**src/rtl/serial_adder_ctrl_if.sv**
```systemverilog
// Handshake/result bundle for serial_adder_ctrl.
// With SERIAL_ADDER_SUB_EN defined the bundle also carries the sub request.
interface serial_adder_ctrl_if #(
    parameter int unsigned WIDTH = 8
);
    logic             start;
    logic [WIDTH-1:0] a;
    logic [WIDTH-1:0] b;
    logic             cin;
`ifdef SERIAL_ADDER_SUB_EN
    logic             sub;
`endif
    logic             busy;
    logic             done;
    logic [WIDTH-1:0] sum;
    logic             cout;
    logic             ovf;

`ifdef SERIAL_ADDER_SUB_EN
    modport master (output start, a, b, cin, sub, input busy, done, sum, cout, ovf);
    modport slave  (input start, a, b, cin, sub, output busy, done, sum, cout, ovf);
`else
    modport master (output start, a, b, cin, input busy, done, sum, cout, ovf);
    modport slave  (input start, a, b, cin, output busy, done, sum, cout, ovf);
`endif
endinterface

```
**src/rtl/serial_adder_ctrl.sv**
```systemverilog
// Bit-serial adder controller: one full-adder slice sequenced LSB-first over WIDTH bits.
// Optional subtract mode is enabled by defining SERIAL_ADDER_SUB_EN.
module serial_adder_ctrl #(
    parameter int unsigned WIDTH = 8
) (
    input logic              clk,
    input logic              rst,
    serial_adder_ctrl_if.slave bus_io
);
    localparam int unsigned CntW    = (WIDTH > 1) ? $clog2(WIDTH) : 1;
    localparam logic [CntW-1:0] LastCnt = CntW'(WIDTH - 1);

    // Encoding chosen so busy and done come straight off state flops.
    localparam logic [1:0] StIdle = 2'b00;
    localparam logic [1:0] StRun  = 2'b01;
    localparam logic [1:0] StDone = 2'b10;

    logic [1:0]       state_q, state_d;
    logic [WIDTH-1:0] a_q, a_d;
    logic [WIDTH-1:0] b_q, b_d;
    logic [WIDTH-1:0] sum_q, sum_d;
    logic             carry_q, carry_d;
    logic [CntW-1:0]  cnt_q, cnt_d;
    logic             cout_q, cout_d;
    logic             ovf_q, ovf_d;

    logic             s_bit;
    logic             c_bit;
    logic [WIDTH-1:0] load_b;
    logic             load_carry;

`ifdef SERIAL_ADDER_SUB_EN
    // a - b is a + ~b + 1; cin is ignored when subtracting.
    assign load_b     = bus_io.sub ? ~bus_io.b : bus_io.b;
    assign load_carry = bus_io.sub ? 1'b1 : bus_io.cin;
`else
    assign load_b     = bus_io.b;
    assign load_carry = bus_io.cin;
`endif

    assign s_bit = a_q[0] ^ b_q[0] ^ carry_q;
    assign c_bit = (a_q[0] & b_q[0]) | (carry_q & (a_q[0] | b_q[0]));

    always_comb begin
        state_d = state_q;
        a_d     = a_q;
        b_d     = b_q;
        sum_d   = sum_q;
        carry_d = carry_q;
        cnt_d   = cnt_q;
        cout_d  = cout_q;
        ovf_d   = ovf_q;
        case (state_q)
            StIdle: begin
                if (bus_io.start) begin
                    a_d     = bus_io.a;
                    b_d     = load_b;
                    carry_d = load_carry;
                    cnt_d   = '0;
                    state_d = StRun;
                end
            end
            StRun: begin
                sum_d   = {s_bit, sum_q[WIDTH-1:1]};
                a_d     = a_q >> 1;
                b_d     = b_q >> 1;
                carry_d = c_bit;
                cnt_d   = cnt_q + CntW'(1);
                if (cnt_q == LastCnt) begin
                    // carry_q is the carry into the MSB on this final bit.
                    cout_d  = c_bit;
                    ovf_d   = carry_q ^ c_bit;
                    state_d = StDone;
                end
            end
            StDone:  state_d = StIdle;
            default: state_d = StIdle;
        endcase
    end

    always_ff @(posedge clk) begin
        if (rst) begin
            state_q <= StIdle;
            a_q     <= '0;
            b_q     <= '0;
            sum_q   <= '0;
            carry_q <= 1'b0;
            cnt_q   <= '0;
            cout_q  <= 1'b0;
            ovf_q   <= 1'b0;
        end else begin
            state_q <= state_d;
            a_q     <= a_d;
            b_q     <= b_d;
            sum_q   <= sum_d;
            carry_q <= carry_d;
            cnt_q   <= cnt_d;
            cout_q  <= cout_d;
            ovf_q   <= ovf_d;
        end
    end

    assign bus_io.busy = state_q[0];
    assign bus_io.done = state_q[1];
    assign bus_io.sum  = sum_q;
    assign bus_io.cout = cout_q;
    assign bus_io.ovf  = ovf_q;
endmodule

```
**src/flat_wrapper.sv**
```systemverilog
// flat-port wrapper written by rule: the top's interface ports become plain ports
module serial_adder_ctrl_flat 
#(
    parameter int unsigned WIDTH = 8
)
  (clk, rst, bus_io_start, bus_io_a, bus_io_b, bus_io_cin, bus_io_busy, bus_io_done, bus_io_sum, bus_io_cout, bus_io_ovf);
  serial_adder_ctrl_if #(.WIDTH(WIDTH)) bus_io_i ();
  input logic clk;
  input logic rst;
  input wire logic [$bits(bus_io_i.start)-1:0] bus_io_start;
  input wire logic [$bits(bus_io_i.a)-1:0] bus_io_a;
  input wire logic [$bits(bus_io_i.b)-1:0] bus_io_b;
  input wire logic [$bits(bus_io_i.cin)-1:0] bus_io_cin;
  output wire logic [$bits(bus_io_i.busy)-1:0] bus_io_busy;
  output wire logic [$bits(bus_io_i.done)-1:0] bus_io_done;
  output wire logic [$bits(bus_io_i.sum)-1:0] bus_io_sum;
  output wire logic [$bits(bus_io_i.cout)-1:0] bus_io_cout;
  output wire logic [$bits(bus_io_i.ovf)-1:0] bus_io_ovf;
  assign bus_io_i.start = bus_io_start;
  assign bus_io_i.a = bus_io_a;
  assign bus_io_i.b = bus_io_b;
  assign bus_io_i.cin = bus_io_cin;
  assign bus_io_busy = bus_io_i.busy;
  assign bus_io_done = bus_io_i.done;
  assign bus_io_sum = bus_io_i.sum;
  assign bus_io_cout = bus_io_i.cout;
  assign bus_io_ovf = bus_io_i.ovf;
  serial_adder_ctrl #(.WIDTH(WIDTH)) u_core (.clk(clk), .rst(rst), .bus_io(bus_io_i));
endmodule
```
**config.mk**
```make
export PLATFORM = ihp-sg13g2
export DESIGN_NAME = serial_adder_ctrl_flat
export DESIGN_NICKNAME = d
export VERILOG_FILES = /design/src/rtl/serial_adder_ctrl_if.sv /design/src/rtl/serial_adder_ctrl.sv /design/src/flat_wrapper.sv
export SDC_FILE = /design/constraint.sdc
export NUM_CORES = 1
export LEC_CHECK = 0
export ABC_CLOCK_PERIOD_IN_PS = 1000
export BUFFER_PORTS_ARGS = -buffer_cell sg13g2_buf_2
export CAP_MARGIN = 15
export CORE_MARGIN = 30
export CORE_UTILIZATION = 40
export CTS_CLUSTER_DIAMETER = 100
export DETAILED_ROUTE_END_ITERATION = 10
export SLEW_MARGIN = 25
export SYNTH_ARGS = -nofsm -noshare
export SYNTH_HDL_FRONTEND = slang
export SYNTH_SLANG_ARGS = --single-unit
```
**constraint.sdc**
```tcl
create_clock -name clk -period 1 [get_ports clk]
set_input_delay 0.05 -clock clk [delete_from_list [all_inputs] [get_ports clk]]
set_output_delay 0.05 -clock clk [all_outputs]
set_load 0.01 [all_outputs]
```
==> results of run 1 <==
per-layer routing:
metal   up-vias  part of all wire [%]  routed length, microns
Metal4        0                  0.29                      15
Metal2      538                    54                    2800
Metal5        -                     0                       0
Metal3        7                    46                    2370
Metal1      756                     -                       -
cell usage after synthesis:
| master | number | area (sq um) |
|---|---|---|
| o21ai_1 | 4 | 36.3 |
| buf_8 | 4 | 94.3 |
| a21oi_1 | 26 | 236 |
| nand4_1 | 1 | 10.9 |
| nor2b_2 | 1 | 12.7 |
| mux2_1 | 1 | 18.1 |
| nor2_1 | 8 | 58.1 |
| nand2b_1 | 4 | 36.3 |
| or2_1 | 1 | 9.07 |
| and2_1 | 1 | 9.07 |
| nand2_1 | 30 | 218 |
| buf_2 | 4 | 36.3 |
| buf_1 | 4 | 29.0 |
| and3_1 | 1 | 12.7 |
| nand3b_1 | 1 | 12.7 |
| xnor2_1 | 2 | 29.0 |
| a21o_1 | 1 | 12.7 |
| a221oi_1 | 14 | 203 |
| nor3_1 | 5 | 45.4 |
| a22oi_1 | 3 | 32.5 |
| buf_4 | 1 | 14.5 |
| inv_1 | 17 | 92.5 |
| nor2b_1 | 2 | 18.1 |
| nor4_1 | 1 | 10.9 |
| dfrbpq_1 | 32 | 1570 |
| tiehi | 1 | 7.26 |
worst max-delay path: cells and delay by family (launching register included):
family | cells | cell delay [ps]
flip-flops | 1 | 200
buffers and inverters | 2 | 240
AO/OA/AOI/OAI | 3 | 350
repair_timing:
action	4_1_cts	5_1_grt
hold buffers	3	4
gates resized for setup	0	3
endpoints found under the setup margin	0	9
endpoints found under the hold margin	3	4
setup buffers	0	5
metrics by stage:
stage               TNS (ps)  cell area, sq um  setup slack (ps)
floorplan                  0              3090               117
global placement           0              3380              73.9
detailed placement         0              3380              62.2
CTS                        0              3560              46.1
global route           -16.3              3670             -10.9
finish                     0              3670              59.6
registers in the layout, summed over array words and instances (netlist names):
name                count
u_core.b_q              8
u_core.bus_io.ovf       1
u_core.state_q          2
u_core.a_q              8
u_core.bus_io.sum       8
u_core.carry_q          1
u_core.cnt_q            3
u_core.bus_io.cout      1
cell families after synthesis:
family,after synthesis,synth area share [%]
AND/OR/NAND/NOR,56,15.8
AO/OA/AOI/OAI,48,18.2
flip-flops,32,54.8
buffers and inverters,30,9.32
XOR/XNOR,2,1.01
multiplexers,1,0.634
other,1,0.253
final timing paths:
check / start / cells after the start / slack [ps] / endpoint
worst max-delay path: u_core.state_q[0]$_SDFFE_PP0P_ / 5 / 60 / u_core.b_q[0]$_SDFFE_PP0P_
worst min register to register: u_core.bus_io.ovf$_SDFFE_PP0P_ / 2 / 300 / u_core.bus_io.ovf$_SDFFE_PP0P_
worst min-delay path: bus_io_a[0] / 3 / 10 / u_core.a_q[0]$_SDFFE_PP0P_
worst max register to register: u_core.state_q[0]$_SDFFE_PP0P_ / 5 / 60 / u_core.b_q[0]$_SDFFE_PP0P_
report_power, final:
group / internal [uW] / switching (uW)
logic: 120 / 122
registers: 1810 / 29.1
clock network: 328 / 284
area by class of cell:
| cell class | instances | area, sq um | area share, % |
|---|---|---|---|
| clock buffer | 9 | 131 | 3.56 |
| inverter | 17 | 92.5 | 2.52 |
| multi-input combinational | 107 | 1020 | 27.8 |
| sequential | 32 | 1570 | 42.7 |
| tie | 32 | 232 | 6.32 |
| timing repair buffer | 65 | 630 | 17.1 |
==> results.md, run 1 <==
* Sequential fraction of the synthesis area at 54.8%
* Placed instance count at 241
* Power Density at 732 nW/um^2
* Final Power at 2690 uW
* Leakage at 0.221 uW
* Vias per cell at 4.97
* CTS tree: done
* Initial drt markers at 72
* WP data arrival at 1010 ps
* Ordered list of cells on the worst path: o21ai_1 > buf_2 > buf_1 > a21oi_1 > a221oi_1
* Num CTS Buffers at 9
* Clock skew at 2.60 ps
* Achievable frequency at 1060 MHz
* Clock network latency to the later pin of the worst-skew pair at 220 ps
* Rows at 22
* First-pass GRT wire length at 8.13 mm
* I/O pin count at 32
* All-Layer GR Usage at 3.47%
* Critical path startpoint category: flop
* Outcome: complete, no violations
* Slew @ Worst Pin at 161 ps
* Max VDD drop at 6.77 mV
* Kind of critical path: reg2reg
* Post-synthesis cell type count at 26
* Largest net degree at the start of global routing at 9
* Final net count at 284
* Hold Vio Cnt, Final at 0
* Most frequent cells in the layout: 39 x buf_2, 32 x dfrbpq_1, 32 x tiehi
* Clk root buf: buf_4
* Antenna viol nets, final at 0
* Vias in the first global route at 1377
* Clk sink count at 32
* Fillcell total at 417
* Setup crit end kind: flop
* H-tree depth at 3
* Pins over their slew limit at 0
* Max-Cap Viols at 0
* TritonRoute pass-1 iters at 4
* Most used routing layer: Metal2
* Die Width at 145 microns
* Layout cell share with drive strength beyond 1 at 19.5%
* Well Taps at 0
* Port bufs at 31
* Initial antenna violation count at 0
* Die ar. at 20900 sq um
* Fin crit share at 94.0%
* Total number of vias at 1301
* Initial core utilization at 41.0%
* Chip height at 145 microns
* CP Max Fanout at 5
* Core footprint at 6990 sq um
* RePlAce Congestion at 0.500
* Detail Placement HPWL at 4.09 mm
* FF+latch count, synth at 32
* Syn avg cell area at 16.8 sq um
* Area Growth Syn to Fin at 28.3%
* Grt ovf at 0
* Reg clk slew, reported paths at 40 ps
* Post-Layout Cell Count at 262
* CTS max path bufs at 2
* Clock period minus worst slack at 940 ps
* Max-fanout violation count at 0
* Crit path required time at 1070 ps
* Ys Warns at 1
* Most common cell after layout, fill and taps aside: buf_2
* Drt total wl at 5.19 mm
* Hold WC Path Type: in2reg
* Worst stage delay on the critical path at 200 ps
* Crit-path slowest cell: dfrbpq_1
* Syn Inst Count at 170
* Hold slack at 9.89 ps
* Metal3 usage at 6.05%
* Antenna Diode Count at 0
* Mapped Area at 2860 sq um
* Normalized max-slew margin at 93.6%
* Drt wl/cell at 19.8 microns
* Final setup fails at 0
* Post-layout util at 52.6%
* Metal4 Use GR at 0%
* Global Route Metal2 Usage at 8.06%
* Remaining DRCs at 0
No activity file was read; power rests on OpenSTA's default activity.
==> run 2: changes to the inputs <==
- CELL_PAD_IN_SITES_DETAIL_PLACEMENT: not set -> 0
- CELL_PAD_IN_SITES_GLOBAL_PLACEMENT: not set -> 1
- PLACE_DENSITY_LB_ADDON: not set -> 0.1
==> results.md, run 2 (synthesis gave the netlist of run 1 again) <==
* Final setup fails at 0
* Worst setup path startpoint: u_core.state_q[0]$_SDFFE_PP0P_
* Max-fanout violation count at 0
* Clock network latency to the later pin of the worst-skew pair at 220 ps
* Outcome: complete, no violations
* Power Density at 736 nW/um^2
* Worst stage delay on the critical path at 200 ps
* Flop-to-flop setup slack at 50 ps
* Vias in the first global route at 1372
* Detail Placement HPWL at 4.36 mm
* Max-Cap Viols at 0
* Hold WC Path Type: in2reg
* Pre-CTS WS at 0.317 ps
* Well Taps at 0
* Area Growth Syn to Fin at 28.7%
* Hold Vio Cnt, Final at 0
* Clk sink count at 32
* Initial core utilization at 41.0%
* CP most frequent cell: buf_2
* Vias per cell at 5.08
* Reg2reg start: u_core.state_q[0]$_SDFFE_PP0P_
* Total negative slack at 0 ps
* Setup crit end kind: flop
* WP depth at 5
* Max VDD drop at 6.67 mV
* Rows at 22
* Num CTS Buffers at 9
* Crit path to: u_core.a_q[1]$_SDFFE_PP0P_
* Ordered list of cells on the worst path: o21ai_1 > buf_2 > buf_2 > a21oi_1 > a221oi_1
* Fillcell total at 431
* Post-Layout Inst Area at 3690 sq um
* Final WS setup at 50.6 ps
* Drt wl/cell at 21.6 microns
* Pins over their slew limit at 0
* Worst r2r path cells at 5
* Kind of critical path: reg2reg
* CTS tree: done
* Fin crit share at 94.9%
* Grt ovf at 0
* Remaining DRCs at 0
* Critical path startpoint category: flop
* Crit path required time at 1080 ps
* Achievable frequency at 1050 MHz
* Most frequent cells in the layout: 39 x buf_2, 32 x tiehi, 30 x nand2_1, 30 x dfrbpq_1, 26 x a21oi_1
* Clock period minus worst slack at 949 ps
* Drt total wl at 5.64 mm
* Clk root buf: buf_4
* Kind of cell adding the most delay to the critical path: compound AO/OA/AOI/OAI gates
* CTS max path bufs at 2
* Reg clk slew, reported paths at 40 ps
* Final net count at 283
* Hold slack at 8.96 ps
* Chip height at 145 microns
* WP data arrival at 1030 ps
* Clock skew at 3.08 ps
* TritonRoute pass-1 iters at 4
* Normalized max-slew margin at 93.6%
* Initial antenna violation count at 0
* Worst path bufs/invs at 2
* Initial drt markers at 105
* Post-layout util at 52.8%
* Antenna Diode Count at 0
* First-pass GRT wire length at 8.58 mm
* Largest net degree at the start of global routing at 9
* Slew @ Worst Pin at 161 ps
* Placed cell area at 3340 sq um
* Antenna viol nets, final at 0
* Layout cell share with drive strength beyond 1 at 20.7%
* Crit-path slowest cell: dfrbpq_2
* Die Width at 145 microns
* Leakage at 0.218 uW
* H-tree depth at 3
* Total number of vias at 1326
* CP Max Fanout at 8
* All-Layer GR Usage at 3.71%
* Worst R2R End: u_core.a_q[1]$_SDFFE_PP0P_
* Core footprint at 6990 sq um
* Most common cell after layout, fill and taps aside: buf_2
* Die ar. at 20900 sq um
* I/O pin count at 32
* Port bufs at 31
* RePlAce Congestion at 0.496
run 2: cell count changes in the layout (fill, tap and decap cells not counted):
cell | previous run | this run
dfrbpq_2 | 0 | 2
dlygate4sd3_1 | 7 | 8
buf_1 | 17 | 15
nand2b_2 | 0 | 1
dfrbpq_1 | 32 | 30
nand2b_1 | 4 | 3
run 2: worst min path at each step:
stage / depth (start not counted) / from / to
finish: 3 / bus_io_a[1] / u_core.a_q[1]$_SDFFE_PP0P_
global route: 3 / bus_io_a[1] / u_core.a_q[1]$_SDFFE_PP0P_
CTS: 3 / bus_io_a[3] / u_core.a_q[3]$_SDFFE_PP0P_
detailed placement: 3 / bus_io_b[4] / u_core.b_q[4]$_SDFFE_PP0P_
global placement: 3 / bus_io_a[0] / u_core.a_q[0]$_SDFFE_PP0P_
floorplan: 2 / bus_io_a[0] / u_core.a_q[0]$_SDFFE_PP0P_
run 2: through the flow:
step	total power, uW	cells
final	2710	261
after global routing	2820	261
after CTS	2720	253
after detailed placement	2070	237
after global placement	2060	237
after floorplan	2010	201
run 2: final cells by class:
| cell class | count | area, sq um | area share [%] |
|---|---|---|---|
| Multi-Input combinational cell | 107 | 1030 | 27.9 |
| Tie cell | 32 | 232 | 6.30 |
| Inverter | 17 | 92.5 | 2.51 |
| Sequential cell | 32 | 1570 | 42.6 |
| Clock buffer | 9 | 131 | 3.55 |
| Timing Repair Buffer | 64 | 631 | 17.1 |
run 2: power by group:
part           switching (uW)  internal, uW
combinational             126           121
clock                     297           328
sequential               31.6          1810
run 2: worst register-to-register path, stage delays in order (launching register included):
cell and delay (ps):
dfrbpq_2 200, o21ai_1 140, buf_2 150, buf_2 130
a21oi_1 50, a221oi_1 140
run 2: what timing repair did:
item                                   4_1_cts  5_1_grt
endpoints found under the hold margin        5        3
pin swaps                                    0        2
resized for setup                            0        7
setup endpoints to repair                    1       20
setup buffers                                2        6
hold buffers                                 5        3
run 2: metal layers:
metal / global-route usage (%) / wire (microns) / vias to the layer above
Metal1: - / - / 754
Metal2: 9.41 / 3220 / 562
Metal3: 5.83 / 2390 / 10
Metal4: 0 / 32 / 0
Metal5: 0 / 0 / -
==> run 3: changes to the inputs <==
- ABC_AREA: not set -> 1
==> results.md, run 3 <==
* Leading cell type by number of instances after synthesis: nand2_1
* TritonRoute pass-1 iters at 4
* Outcome: complete, no violations
* Achievable frequency at 1110 MHz
* Drt wl/cell at 20.1 microns
* Comb power frac at 10.6%
* Most common library cells after synthesis: 51 x nand2_1, 32 x dfrbpq_1, 24 x o21ai_1
* Pins over their slew limit at 0
* CTS tree: done
* Reg clk slew, reported paths at 40 ps
* Max VDD drop at 5.61 mV
* Antenna Diode Count at 0
* Syn Inst Count at 193
* Pre-CTS WS at 97.7 ps
* Sequential fraction of the synthesis area at 53.1%
* Drt total wl at 5.51 mm
* Clock network latency to the later pin of the worst-skew pair at 220 ps
* WP data arrival at 1010 ps
* Port bufs at 31
* Hold Vio Cnt, Final at 0
* Initial core utilization at 41.5%
* Clock skew at 2.46 ps
* Total negative slack at 0 ps
* FF+latch count, synth at 32
* Rows at 22
* Crit path required time at 1110 ps
* Final WS setup at 96.1 ps
* Setup crit end kind: flop
* Normalized max-slew margin at 92.0%
* Post-layout util at 50.8%
* Syn avg cell area at 15.3 sq um
* Die ar. at 21300 sq um
* Well Taps at 0
* Chip height at 146 microns
* RePlAce Congestion at 0.504
* Clk sink count at 32
* Sw Share at 17.7%
* Seq pwr share at 67.3%
* Kind of critical path: reg2reg
* Remaining DRCs at 0
* Hold WC Path Type: in2reg
* Layout cell share with drive strength beyond 1 at 18.2%
* Synth Flop Type: dfrbpq_1
* Post CTS Setup Buffer Count at 0
* Fillcell total at 448
* Initial antenna violation count at 0
* Ys Warns at 1
* Mapped Area at 2950 sq um
* Max-fanout violation count at 0
* Num CTS Buffers at 9
* Area Growth Syn to Fin at 22.3%
* Most frequent cells in the layout: 51 x nand2_1, 35 x buf_2, 32 x dfrbpq_1, 32 x tiehi, 24 x o21ai_1
* First-pass GRT wire length at 8.71 mm
* Critical path startpoint category: flop
* Final net count at 296
* Vias in the first global route at 1450
* Internal cell power at 2300 uW
* Largest net degree at the start of global routing at 9
* Core footprint at 7110 sq um
* Post-synthesis cell type count at 18
* Top-area cell type share of the netlist area at 53.1%
* Fin crit share at 90.4%
* Clock period minus worst slack at 904 ps
* Antenna viol nets, final at 0
* Largest area contributor in the netlist: dfrbpq_1
* P_sw at 495 uW
* Leakage at 0.228 uW
* CTS max path bufs at 2
* CP Max Fanout at 8
* Power Density at 775 nW/um^2
* Clk root buf: buf_4
* Top area cells in the synthesized netlist: dfrbpq_1 53%, nand2_1 13%, o21ai_1 7.4%
* RSZ-0062 raised after global routing: no
* Most common cell after layout, fill and taps aside: nand2_1
* Total number of vias at 1325
* Slew @ Worst Pin at 201 ps
* H-tree depth at 3
* Final setup fails at 0
* I/O pin count at 32
* Initial drt markers at 73
* Grt ovf at 0
* Detail Placement HPWL at 4.27 mm
* Clock share of power at 22.2%
* All-Layer GR Usage at 3.74%
* Vias per cell at 4.84
* Die Width at 146 microns
* Max-Cap Viols at 0
## run 3: cell count changes after synthesis, moves of 8 or more
cell / change
a221oi_1: -14
a21oi_1: -9
nand3_1: +18
inv_1: -8
nand2_1: +21
o21ai_1: +20
nor2b_1: +14
## run 3: power by group through the flow
stage	sequential, uW	combinational [uW]	clock (uW)
6_report	1880	296	620
2_1_floorplan	1900	208	0
3_5_place_dp	1900	293	0
3_3_place_gp	1900	295	0
5_1_grt	1890	339	694
4_1_cts	1880	300	644
## run 3: path summary, 6_finish.rpt
kind | from | endpoint | slack (ps) | cells past startpoint
max | u_core.state_q[1]$_SDFFE_PP0P_ | u_core.b_q[1]$_SDFFE_PP0P_ | 100 | 6
min | bus_io_b[7] | u_core.b_q[7]$_SDFFE_PP0P_ | 7 | 3
max reg2reg | u_core.state_q[1]$_SDFFE_PP0P_ | u_core.b_q[1]$_SDFFE_PP0P_ | 100 | 6
min reg2reg | u_core.bus_io.ovf$_SDFFE_PP0P_ | u_core.bus_io.ovf$_SDFFE_PP0P_ | 300 | 2
## run 3: logic make-up (layout without fill, tap and decap cells)
group / after synthesis / count (layout) / share of synthesized area, %
AND/OR/NAND/NOR: 97 / 97 / 26.4
AO/OA/AOI/OAI: 41 / 41 / 12.6
other: 1 / 32 / 0.246
XOR/XNOR: 1 / 1 / 0.492
flip-flops: 32 / 32 / 53.1
buffers and inverters: 21 / 71 / 7.19
## run 3: worst max-delay path: stages, from the launching register on
cell,delay [ps]
dfrbpq_1,200
inv_2,50
nand2_1,70
nand2_2,100
buf_1,190
nand3_1,100
nor2b_1,90
## run 3: timing repair
item | 4_1_cts | 5_1_grt
resized for setup | 0 | 0
hold buffers | 2 | 0
hold endpoints to repair | 1 | 0
## run 3: metrics by stage
stage          total power [uW]  std cells  area [sq um]  hold WS (ps)
2_1_floorplan              2110        224          3180           103
3_3_place_gp               2200        263          3450           237
3_5_place_dp               2200        263          3450           236
4_1_cts                    2830        274          3610        0.0450
5_1_grt                    2920        274          3610          13.4
6_report                   2800        274          3610          7.09
## run 3: cell type report
type	instances	area, sq um	area share, %
clock buffers	9	131	3.62
inverters	12	70.8	1.96
multi-input cells	139	1160	32.3
flip-flops and latches	32	1570	43.4
tie cells	32	232	6.43
repair buffers	50	445	12.3
## run 3: routing by layer
| metal | vias up | global-route usage, % | wire length (microns) |
|---|---|---|---|
| Metal1 | 784 | - | - |
| Metal2 | 537 | 9.04 | 2950 |
| Metal3 | 4 | 6.22 | 2500 |
| Metal4 | 0 | 0 | 57 |
| Metal5 | - | 0 | 0 |
